### src/rtl/pinred_pkg.sv
// Shared type tags, default widths and width helpers for the pin-reduced
// memory deserializer. PINRED_PARITY_EN enables the per-word parity bit.
package pinred_pkg;

  typedef enum logic [1:0] {
    DT_IDLE  = 2'd0,
    DT_ROMA  = 2'd1,
    DT_SRAMA = 2'd2,
    DT_SRAMD = 2'd3
  } dtype_t;

  localparam int ROM_AW_DEF  = 7;
  localparam int SRAM_AW_DEF = 10;
  localparam int DW_DEF      = 8;

  function automatic int max3(input int a, input int b, input int c);
    int m;
    m = (a > b) ? a : b;
    return (m > c) ? m : c;
  endfunction

  // Wide enough to hold the parity-bit position (count == width) as well.
  function automatic int cnt_width(input int max_w);
    return $clog2(max_w) + 1;
  endfunction

endpackage

### src/rtl/pinred_shift_chan.sv
// One deserializer channel: MSB-first shift register, bit counter, commit
// and abort handling. With PINRED_PARITY_EN each word carries a trailing
// even-parity bit and a bad word is dropped.
module pinred_shift_chan #(
  parameter int W  = 8,
  parameter int CW = 4
) (
  input  logic         clk,
  input  logic         reset,
  input  logic         shift_en,
  input  logic         clear,
  input  logic         ser,
  output logic [W-1:0] word,
  output logic         busy,
  output logic         commit,
  output logic         perr
);

`ifdef PINRED_PARITY_EN
  localparam int LAST = W;
`else
  localparam int LAST = W - 1;
`endif

  logic [W-1:0]  shreg;
  logic [W-1:0]  shifted;
  logic [W-1:0]  word_next;
  logic [CW-1:0] cnt;
  logic          last_bit;

  assign shifted  = {shreg[W-2:0], ser};
  assign last_bit = shift_en && (cnt == CW'(LAST));
  assign busy     = (cnt != '0);

`ifdef PINRED_PARITY_EN
  // The data bits are already in shreg when the parity bit arrives.
  logic parity_ok;
  assign parity_ok = ~(^shreg ^ ser);
  assign word_next = shreg;
  assign commit    = last_bit & parity_ok;
  assign perr      = last_bit & ~parity_ok;
`else
  assign word_next = shifted;
  assign commit    = last_bit;
  assign perr      = 1'b0;
`endif

  always_ff @(posedge clk) begin
    if (reset) begin
      shreg <= '0;
      cnt   <= '0;
      word  <= '0;
    end else if (clear) begin
      shreg <= '0;
      cnt   <= '0;
    end else if (shift_en) begin
      if (last_bit) begin
        shreg <= '0;
        cnt   <= '0;
        if (commit) begin
          word <= word_next;
        end
      end else begin
        shreg <= shifted;
        cnt   <= cnt + 1'b1;
      end
    end
  end

endmodule

### src/rtl/pinred_mem_deser.sv
// Receive-side deserializer for the pin-reduced memory interface: three
// shift channels, abort detection and SRAM address/data write pairing.
// Optional per-word parity checking is enabled by PINRED_PARITY_EN.
module pinred_mem_deser
  import pinred_pkg::*;
#(
  parameter int ROM_AW  = ROM_AW_DEF,
  parameter int SRAM_AW = SRAM_AW_DEF,
  parameter int DW      = DW_DEF
) (
  input  logic               clk,
  input  logic               reset,
  input  logic               ser_i,
  input  logic [1:0]         dtype_i,
  output logic [ROM_AW-1:0]  rom_a_o,
  output logic               rom_a_vld_o,
  output logic [SRAM_AW-1:0] sram_a_o,
  output logic [DW-1:0]      sram_d_o,
  output logic               mem_we_n_o,
  output logic               frame_err_o,
  output logic               parity_err_o
);

  localparam int CW = cnt_width(max3(ROM_AW, SRAM_AW, DW));

  dtype_t     dt;
  logic [2:0] sel;
  logic [2:0] busy;
  logic [2:0] clear;
  logic [2:0] commit;
  logic [2:0] perr;
  logic       any_sel;
  logic       a_pend;
  logic       d_pend;
  logic       fire;

  assign dt      = dtype_t'(dtype_i);
  assign sel[0]  = (dt == DT_ROMA);
  assign sel[1]  = (dt == DT_SRAMA);
  assign sel[2]  = (dt == DT_SRAMD);
  assign any_sel = (dt != DT_IDLE);

  // A busy channel is aborted when a different non-idle tag shows up.
  assign clear = {3{any_sel}} & ~sel & busy;
  assign fire  = a_pend & d_pend;

  pinred_shift_chan #(.W(ROM_AW), .CW(CW)) u_rom_chan (
    .clk      (clk),
    .reset    (reset),
    .shift_en (sel[0]),
    .clear    (clear[0]),
    .ser      (ser_i),
    .word     (rom_a_o),
    .busy     (busy[0]),
    .commit   (commit[0]),
    .perr     (perr[0])
  );

  pinred_shift_chan #(.W(SRAM_AW), .CW(CW)) u_sram_a_chan (
    .clk      (clk),
    .reset    (reset),
    .shift_en (sel[1]),
    .clear    (clear[1]),
    .ser      (ser_i),
    .word     (sram_a_o),
    .busy     (busy[1]),
    .commit   (commit[1]),
    .perr     (perr[1])
  );

  pinred_shift_chan #(.W(DW), .CW(CW)) u_sram_d_chan (
    .clk      (clk),
    .reset    (reset),
    .shift_en (sel[2]),
    .clear    (clear[2]),
    .ser      (ser_i),
    .word     (sram_d_o),
    .busy     (busy[2]),
    .commit   (commit[2]),
    .perr     (perr[2])
  );

  // A commit landing on the same edge as the pair clear keeps its flag.
  always_ff @(posedge clk) begin
    if (reset) begin
      rom_a_vld_o  <= 1'b0;
      frame_err_o  <= 1'b0;
      parity_err_o <= 1'b0;
      mem_we_n_o   <= 1'b1;
      a_pend       <= 1'b0;
      d_pend       <= 1'b0;
    end else begin
      rom_a_vld_o  <= commit[0];
      frame_err_o  <= |clear;
      parity_err_o <= |perr;
      mem_we_n_o   <= ~fire;
      a_pend       <= commit[1] | (a_pend & ~fire);
      d_pend       <= commit[2] | (d_pend & ~fire);
    end
  end

endmodule

### config.mk
export PLATFORM = ihp-sg13g2
export DESIGN_NAME = pinred_mem_deser
export DESIGN_NICKNAME = d
export VERILOG_FILES = /design/src/rtl/pinred_pkg.sv /design/src/rtl/pinred_shift_chan.sv /design/src/rtl/pinred_mem_deser.sv
export SDC_FILE = /design/constraint.sdc
export NUM_CORES = 1
export LEC_CHECK = 0
export ABC_CLOCK_PERIOD_IN_PS = 1950
export BUFFER_PORTS_ARGS = -buffer_cell sg13g2_buf_2
export CAP_MARGIN = 5
export CORE_ASPECT_RATIO = 1.2
export CORE_MARGIN = 22
export CORE_UTILIZATION = 55
export DETAILED_ROUTE_END_ITERATION = 8
export GPL_ROUTABILITY_DRIVEN = 0
export PLACE_DENSITY_LB_ADDON = 0.3
export SYNTH_ARGS = -nofsm -noshare
export SYNTH_HDL_FRONTEND = slang
export SYNTH_SLANG_ARGS = --single-unit
### constraint.sdc
create_clock -name clk -period 1.95 [get_ports clk]
set_clock_uncertainty 0.15 [all_clocks]
set_input_delay 0.2925 -clock clk [delete_from_list [all_inputs] [get_ports clk]]
set_output_delay 0.2925 -clock clk [all_outputs]
set_load 0.005 [all_outputs]
* Yosys cells after proc, flatten, opt, wreduce, memory -nomap -nowiden *
Cells that the tools add are included.

word-level totals
  register bits = 67
  bits of input ports = 5
  output and inout bits = 29
  logic and storage cells = 55

operators by class
  add/subtract/negate cells = 3
  equality and inequality tests = 6
  mux-type cells = 6
  bitwise gates (word level) = 12
  reduce and logical (&&, ||, !) cells = 14

operators with widths
  cell                                                  number
  adder 5 x 1 -> 5 bit (second input constant)          3
  two-way mux 5 bit                                     3
  nonzero test 5 bit                                    3
  equality test 5 x 3 -> 1 bit (second input constant)  2
  two-way mux 9 bit                                     1
  AND reduction 3 bit                                   3
  two-way mux 7 bit                                     1
  AND 3 bit                                             2
  two-way mux 6 bit                                     1
  OR reduction 2 bit                                    3
  equality test 5 x 4 -> 1 bit (second input constant)  1
  equality test 2 bit (second input constant)           2
  inverter 1 bit                                        4
  AND 1 bit                                             3
  logical AND 1 bit                                     3
  inverter 3 bit                                        1
  OR reduction 3 bit                                    1
  equality test 2 x 1 -> 1 bit (second input constant)  1
  OR 1 bit                                              2
  nonzero test 2 bit                                    1

* Longest topological paths before layout *
Gate-level depths: netlist of the first run.

  depth in word-level cells = 6
  depth in mapped cells = 6
  gate-level depth less buffers = 4

* Hierarchy *
Synthesis of the first run repeated with hierarchy kept, for this count alone.

second synthesis, totals
  cell total of the unflattened synthesis = 329
  area, all modules = 6,130.9 sq um

modules (own cells, without submodules)
  module                             instances  cells each  area each (sq um)
  pinred_shift_chan (u_sram_a_chan)  1          116         2,171.8
  pinred_shift_chan (u_sram_d_chan)  1          96          1,803.5
  pinred_shift_chan (u_rom_chan)     1          88          1,656.5
  pinred_mem_deser                   1          29          499.0

* Worst setup path before layout of the first run *
No wires, ideal clock.

  path kind = in2reg
  start = input port dtype_i[0]
  end = register u_rom_chan.word[0]
  arrival = 0.912 ns
  data required time = 1.678 ns
  setup slack = 0.767 ns
  stages = 6
  path buffers = 2
  cells stage by stage = buf_16 -> nor2b_2 -> nand4_1 -> buf_4 -> mux2_1 -> nor2b_1

between the ends
  cells in the longest elaborated chain, start to end = 6
  elaborated cells on any way between the ends = 8

RTL lines
  element                                 RTL line                 RTL
  start, declared                         pinred_mem_deser.sv:14   input logic [1:0] dtype_i,
  equality test 2 x 1 -> 1 bit            pinred_mem_deser.sv:38   assign sel[0] = (dt == DT_ROMA);
  inverter 3 bit                          pinred_mem_deser.sv:44   assign clear = {3{any_sel}} & ~sel & busy;
  AND 3 bit (2 in a row)                  pinred_mem_deser.sv:44
  inverter 1 bit (no source line)         --
  AND reduction 3 bit (no source line) *  --
  end signal, assigned                    pinred_shift_chan.sv:61  word <= word_next;
  end, declared                           pinred_shift_chan.sv:13  output logic [W-1:0] word,

Every way passes the cells marked *; elsewhere a longest branch is shown, timed or not.
A chain may end at the register's enable or synchronous reset.

* Worst setup path after layout of the first run *
  start = input port dtype_i[0]
  end = register u_sram_d_chan.word[1]

between the ends
  cells in the longest elaborated chain, start to end = 6
  elaborated cells on any way between the ends = 8

RTL lines
  element                                 RTL line                 RTL
  equality test 2 bit                     pinred_mem_deser.sv:40   assign sel[2] = (dt == DT_SRAMD);
  inverter 3 bit                          pinred_mem_deser.sv:44
  AND 3 bit (2 in a row)                  pinred_mem_deser.sv:44
  inverter 1 bit (no source line)         --
  AND reduction 3 bit (no source line) *  --
  end signal, assigned                    pinred_shift_chan.sv:61
  end, declared                           pinred_shift_chan.sv:13

Marks and branches as above.

==> results of run 1 <==
worst max path at each step:
stage	slack [ns]	cells past startpoint	startpoint	endpoint
after global routing	0.30	7	dtype_i[0]	u_sram_d_chan.word[3]$_SDFFE_PP0P_
after CTS	0.38	7	dtype_i[0]	u_sram_d_chan.word[1]$_SDFFE_PP0P_
after floorplan	0.77	6	dtype_i[0]	u_rom_chan.word[0]$_SDFFE_PP0P_
after detailed placement	0.39	6	dtype_i[1]	u_sram_d_chan.word[1]$_SDFFE_PP0P_
after global placement	0.47	6	dtype_i[1]	u_sram_d_chan.word[4]$_SDFFE_PP0P_
final	0.37	7	dtype_i[0]	u_sram_d_chan.word[1]$_SDFFE_PP0P_
worst max-delay path, delay by kind of cell:
kind,cells,cell delay (ns)
AOI/OAI and AO/OA,1,0.09
buffers and inverters,3,0.58
and+or+nand+nor,3,0.66
power by group through the flow:
stage               sequential, mW  clock, mW  combinational [mW]
floorplan                     1.90          0              0.0758
global placement              1.90          0              0.0872
detailed placement            1.90          0              0.0886
CTS                           1.88       1.05              0.0902
global route                  1.88       1.12               0.104
finish                        1.88       1.02              0.0916
through the flow:
step | instance area, um2 | power [mW] | instances
floorplan | 6120 | 1.97 | 364
global placement | 6330 | 1.99 | 397
detailed placement | 6330 | 1.99 | 397
CTS | 6810 | 3.02 | 428
global route | 6810 | 3.10 | 428
finish | 6810 | 3.00 | 428
area by class of cell:
type / count / area [um2]
clock inverters: 13 / 70.8
inverters: 4 / 21.8
clock buffers: 17 / 392
multi-input cells: 209 / 2120
tie cells: 68 / 494
repair buffers: 50 / 430
fillers: 519 / 3290
flip-flops and latches: 67 / 3280
sequential cells by signal, summed over array words and instances, names as in the netlist, 6 cells and up:
signal / count
u_sram_a_chan.word: 10
u_sram_a_chan.shreg: 9
u_sram_d_chan.word: 8
u_rom_chan.word: 7
u_sram_d_chan.shreg: 7
u_rom_chan.shreg: 6
per-layer routing:
metal	routed length (um)	part of all wire (%)
Metal2	4920	60
Metal4	102	1.2
Metal3	3200	39
Metal5	0	0
placed cells by master, fill, tap and decap left out, drive strengths merged:
master        n
a21oi        37
a22oi         2
and2         19
and4          1
buf          66
dfrbpq       67
dlygate4sd3   1
inv          17
mux2         24
nand2        58
nand2b        5
nand3         5
nand3b        4
nand4         3
nor2         13
nor2b        11
nor3          9
nor4          1
o21ai         3
or2           1
or3           1
or4           2
tiehi        67
tielo         1
xnor2         6
xor2          4
cells by family after synthesis:
kind of cell,count (synthesis)
AOI/OAI and AO/OA,42
other,2
muxes,24
xor gates and xnor gates,10
and+or+nand+nor,133
buffers and inverters,20
DFF,67
==> flow_metrics.py, run 1 <==
metrics = {
    "power_and_ir_drop": {
        "p_leak_nw": 234,
        "switching_share_pct": 15.2,
        "ir_drop_v": 0.00339,
        "netSwitchingPower_mw": 0.454,
        "p_int_mw": 2.54,
        "combPwrFrac_pct": 3.1,
        "power_frac_seq_pct": 62.7,
        "power.density_nw_per_um2": 440,
        "p_clk_share_pct": 34.2,
    },
    "global_routing": {
        "grt_pass1_wl_um": 13300,
        "grtUsagemetal3_pct": 7.92,
        "grt.total_usage_pct": 5.78,
        "metal2_usage_pct": 16.1,
        "grt_max_degree": 17,
        "grt_overflow": 0,
        "grt_pass1_vias": 2235,
        "use_metal4_pct": 0,
        "grt_antenna_before_repair": 0,
        "busiest_layer": "Metal2",
    },
    "status": {
        "violations": "fanout limit",
        "status": "finished with violations",
    },
    "cts": {
        "h-tree-depth": 4,
        "cts_sinks": 67,
        "clock-root-buffer": "buf_4",
        "clockBufferDepth": 2,
        "clock_latency_ns": 0.33,
        "numCtsBuffers": 17,
        "tritoncts": "built",
        "postCtsSetupBuffers": 0,
        "clkSlewWorstSetupHoldPaths_ns": 0.03,
        "cts-resized-gates": 0,
        "hold_buffers": 1,
    },
    "critical_path": {
        "crit_chain": "dlygate4sd3_1 > buf_2 > buf_1 > nand2_1 > nor4_2 > nand2_1 > a21oi_1",
        "crit_fanout": 8,
        "crit-reg2reg-capture": "u_rom_chan.word[1]$_SDFFE_PP0P_",
        "r2r_start": "u_rom_chan.cnt[1]$_SDFFE_PP0P_",
        "critPathMostFrequentCell": "nand2_1",
        "path_class": "input port to flip-flop",
        "cp_slowest_stage_delay_ns": 0.36,
        "worstSetupStartpointType": "input port",
        "crit_required_ns": 2.00,
        "end_kind": "flip-flop",
        "crit_slowest_cell": "nor4_2",
        "cp_data_arrival_time_ns": 1.63,
        "r2r_slack_ns": 0.63,
        "reg2reg_depth": 5,
    },
    "sta": {
        "fin_hold_ws_ns": 0.0584,
        "setup_viol": 0,
        "finalSetupTns_ns": 0,
        "fin_crit_sh_pct": 81.1,
        "worst_pin_slew_ns": 0.369,
        "relSlewSlack_pct": 85.3,
        "slew_viol_final": 0,
        "final-hold-violation-count": 0,
        "max_freq_mhz": 632,
        "period_needed_ns": 1.58,
        "rsz0062_at_grt": "no",
        "drv_fanout": 1,
        "setup_slack_ns": 0.368,
    },
    "synthesis": {
        "synth.ff_latch_count": 67,
        "synth_top_area_cell": "dfrbpq_1",
        "yosysUniqueCellTypes": 31,
        "synth_most_common_cell": "dfrbpq_1",
        "synth_compound_area_share_pct": 6.82,
        "netlist_top_cells_count": "dfrbpq_1, nand2_1, a21oi_1",
        "synth.area.mux_share_pct": 7.72,
        "synth_seq_area_share_pct": 58.2,
        "yosysWarnings": 1,
        "synth-simple-area-share_pct": 20.5,
        "synth.area.top_cells": "dfrbpq_1, mux2_1, nand2_1",
        "synth-xor-area-share_pct": 2.57,
        "synth_comb_area_leader": "simple AND/OR/NAND/NOR gates",
        "synth_top_area_share_pct": 58.2,
        "syn-instance-count": 298,
        "ys.flop_type": "dfrbpq_1",
        "syn_area_um2": 5640,
        "synth.avg_cell_area_um2": 18.9,
    },
    "hold_path": {
        "holdPathEnd": "u_sram_a_chan.word[0]$_SDFFE_PP0P_",
        "hp-start": "ser_i",
        "hold_class": "input port to flip-flop",
        "holdPathStages": 3,
    },
    "detailed_routing": {
        "vias_per_cell": 5.10,
        "drt_first_pass_iters": 4,
        "ant_nets": 0,
        "drc": 0,
        "wl_per_cell_um": 19.2,
        "first_iter_violations": 107,
        "drt_wl_total_um": 8230,
        "vias": 2181,
    },
    "placement": {
        "dp_slack_ns": 0.388,
        "port_buffers": 32,
        "dp_hpwl_um": 6260,
    },
    "floorplan": {
        "row_count": 29,
        "die_y_um": 155,
        "n_tap_cell": 0,
        "die_width_um": 136,
        "core_um2": 10100,
        "die_area_um2": 21100,
        "initial_core_util_pct": 55.8,
        "io_pins": 34,
    },
    "cells_and_area": {
        "layout.nets": 422,
        "drive_gt1_share_pct": 12.9,
        "postLayoutCoreUtil_pct": 67.4,
        "n_antenna_cell": 0,
        "syn2layout_area_growth_pct": 20.8,
    },
    "flow_run": {
        "maxCapViolCount": 0,
    },
}
Note: power is estimated with default switching activity, not from simulation.
==> inputs of run 2 (changes only) <==
ABC_CLOCK_PERIOD_IN_PS = 1400   (was 1950)
CORE_UTILIZATION = 52   (was 55)
clock period = 1.4 ns   (was 1.95 ns; I/O delays follow)
==> run 2 against run 1 <==
Compared with the run above:
- the flow still finishes with violations (fanout limit)
- die area up 4.0%
- highest routed layer unchanged
- combinational power grew 44%
- largest cell class unchanged
- hold slack worse by 0.015 ns
- core utilization down 1.1 points
- first-iteration DRC count shrank 20%
==> flow_metrics.py, run 2 (synthesis gave the netlist of run 1 again) <==
metrics = {
    "cells_and_area": {
        "layout.nets": 427,
        "n_antenna_cell": 0,
        "reg_top3": "u_sram_a_chan.word: 10 flops, u_sram_a_chan.shreg: 9 flops, u_sram_d_chan.word: 8 flops",
        "top_register": "u_sram_a_chan.word",
        "fillers": 537,
        "finalInstanceArea_um2": 6870,
        "mostFrequentLayoutCells": "dfrbpq_1, tiehi, nand2_1",
        "drive_gt1_share_pct": 13.6,
        "syn2layout_area_growth_pct": 21.9,
        "largest_reg_flops": 10,
    },
    "cts": {
        "clkSlewWorstSetupHoldPaths_ns": 0.03,
        "cts_sinks": 67,
        "numCtsBuffers": 17,
        "postCtsSetupBuffers": 0,
        "clockBufferDepth": 2,
        "tritoncts": "built",
        "h-tree-depth": 4,
        "clock_latency_ns": 0.34,
        "hold_buffers": 2,
        "cts-resized-gates": 0,
        "clock-root-buffer": "buf_4",
    },
    "detailed_routing": {
        "wl_metal4_um": 159,
        "wl_metal2_um": 4820,
        "metal3_length_um": 3180,
        "drt_first_pass_iters": 4,
        "drc": 0,
        "first_iter_violations": 86,
        "vias": 2177,
        "drt_wl_total_um": 8150,
        "vias_per_cell": 5.03,
        "wl_per_cell_um": 18.8,
        "ant_nets": 0,
    },
    "critical_path": {
        "r2r_slack_ns": 0.15,
        "r2r_start": "u_sram_a_chan.cnt[1]$_SDFFE_PP0P_",
        "end_kind": "flip-flop",
        "path_class": "flip-flop to flip-flop",
        "cp_data_arrival_time_ns": 1.32,
        "crit_fanout": 6,
        "crit_required_ns": 1.46,
        "crit-reg2reg-capture": "u_sram_a_chan.shreg[5]$_SDFFE_PP0P_",
        "worstSetupStartpointType": "flip-flop",
        "reg2reg_depth": 5,
    },
    "global_routing": {
        "grt_overflow": 0,
        "grt_pass1_vias": 2293,
        "grt.total_usage_pct": 5.52,
        "grt_antenna_before_repair": 0,
        "grt_max_degree": 17,
        "grt_pass1_wl_um": 13400,
    },
    "status": {
        "violations": "fanout limit",
        "status": "finished with violations",
    },
    "power_and_ir_drop": {
        "p_leak_nw": 248,
        "netSwitchingPower_mw": 0.625,
        "combPwrFrac_pct": 3.2,
        "power.density_nw_per_um2": 607,
        "p_int_mw": 3.55,
        "ir_drop_v": 0.00949,
        "power_frac_seq_pct": 62.8,
        "p_clk_share_pct": 34.0,
        "switching_share_pct": 15.0,
        "finalPower_mw": 4.17,
    },
    "floorplan": {
        "die_width_um": 139,
        "die_area_um2": 22000,
        "row_count": 29,
        "initial_core_util_pct": 54.4,
        "die_y_um": 158,
        "io_pins": 34,
        "core_um2": 10400,
        "n_tap_cell": 0,
    },
    "placement": {
        "placed_area_um2": 6380,
        "port_buffers": 32,
        "dp_hpwl_um": 6310,
    },
    "sta": {
        "max_freq_mhz": 798,
        "fin_crit_sh_pct": 89.6,
        "period_needed_ns": 1.25,
        "worst_pin_slew_ns": 0.298,
        "finalSetupTns_ns": 0,
        "relSlewSlack_pct": 88.1,
        "slew_viol_final": 0,
        "final-hold-violation-count": 0,
        "setup_viol": 0,
        "rsz0062_at_grt": "no",
        "drv_fanout": 1,
    },
    "hold_path": {
        "hold_class": "input port to flip-flop",
        "holdPathStages": 3,
        "hp-start": "dtype_i[0]",
        "holdPathEnd": "u_sram_a_chan.cnt[0]$_SDFFE_PP0P_",
    },
    "flow_run": {
        "maxCapViolCount": 0,
    },
}
## run 2: area by class of cell
cell class	count	area (um2)	area share, %
flip-flops and latches	67	3280	47.7
multi-input cells	209	2120	30.9
repair buffers	55	494	7.18
tie cells	68	494	7.18
clock buffers	17	392	5.70
clock inverters	13	70.8	1.03
inverters	4	21.8	0.317
## run 2: power groups by stage
stage | logic (mW) | clock network, mW | registers (mW)
final | 0.132 | 1.42 | 2.62
after global routing | 0.149 | 1.54 | 2.62
after CTS | 0.130 | 1.46 | 2.62
after detailed placement | 0.126 | 0 | 2.65
after global placement | 0.124 | 0 | 2.64
after floorplan | 0.106 | 0 | 2.64
## run 2: layer usage
layer	global-route usage (%)	share of wire (%)	up-vias
Metal4	0	2.0	0
Metal5	0	0	-
Metal1	-	-	1242
Metal3	7.90	39	25
Metal2	15.2	59	910
## run 2: per-stage QoR
| step | std cells | util (%) | hold slack, ns | setup WS (ns) |
|---|---|---|---|---|
| 6_report | 433 | 66.3 | 0.0436 | 0.146 |
| 4_1_cts | 433 | 66.3 | 0.0268 | 0.144 |
| 2_1_floorplan | 364 | - | 0.110 | 0.299 |
| 3_5_place_dp | 401 | 61.5 | 0.120 | 0.0868 |
| 3_3_place_gp | 401 | 61.5 | 0.119 | 0.0966 |
| 5_1_grt | 433 | 66.3 | 0.0285 | 0.0368 |
## run 2: worst max path at each step
stage	to	start	cells after the start	slack (ns)
after floorplan	u_rom_chan.word[0]$_SDFFE_PP0P_	dtype_i[0]	6	0.30
after global placement	u_rom_chan.word[3]$_SDFFE_PP0P_	dtype_i[0]	6	0.1
final	u_sram_a_chan.shreg[5]$_SDFFE_PP0P_	u_sram_a_chan.cnt[1]$_SDFFE_PP0P_	5	0.15
after CTS	u_sram_a_chan.shreg[5]$_SDFFE_PP0P_	u_sram_a_chan.cnt[1]$_SDFFE_PP0P_	5	0.14
after global routing	u_sram_a_chan.shreg[5]$_SDFFE_PP0P_	u_sram_a_chan.cnt[1]$_SDFFE_PP0P_	5	0.04
after detailed placement	u_sram_a_chan.shreg[2]$_SDFFE_PP0P_	dtype_i[1]	6	0.09
## run 2: worst max-delay path, stage by stage (launching register included)
cell and delay [ns]:
dfrbpq_1 0.22, nor3_2 0.17, a21oi_1 0.16, nor3_2 0.18
buf_1 0.15, and2_1 0.10
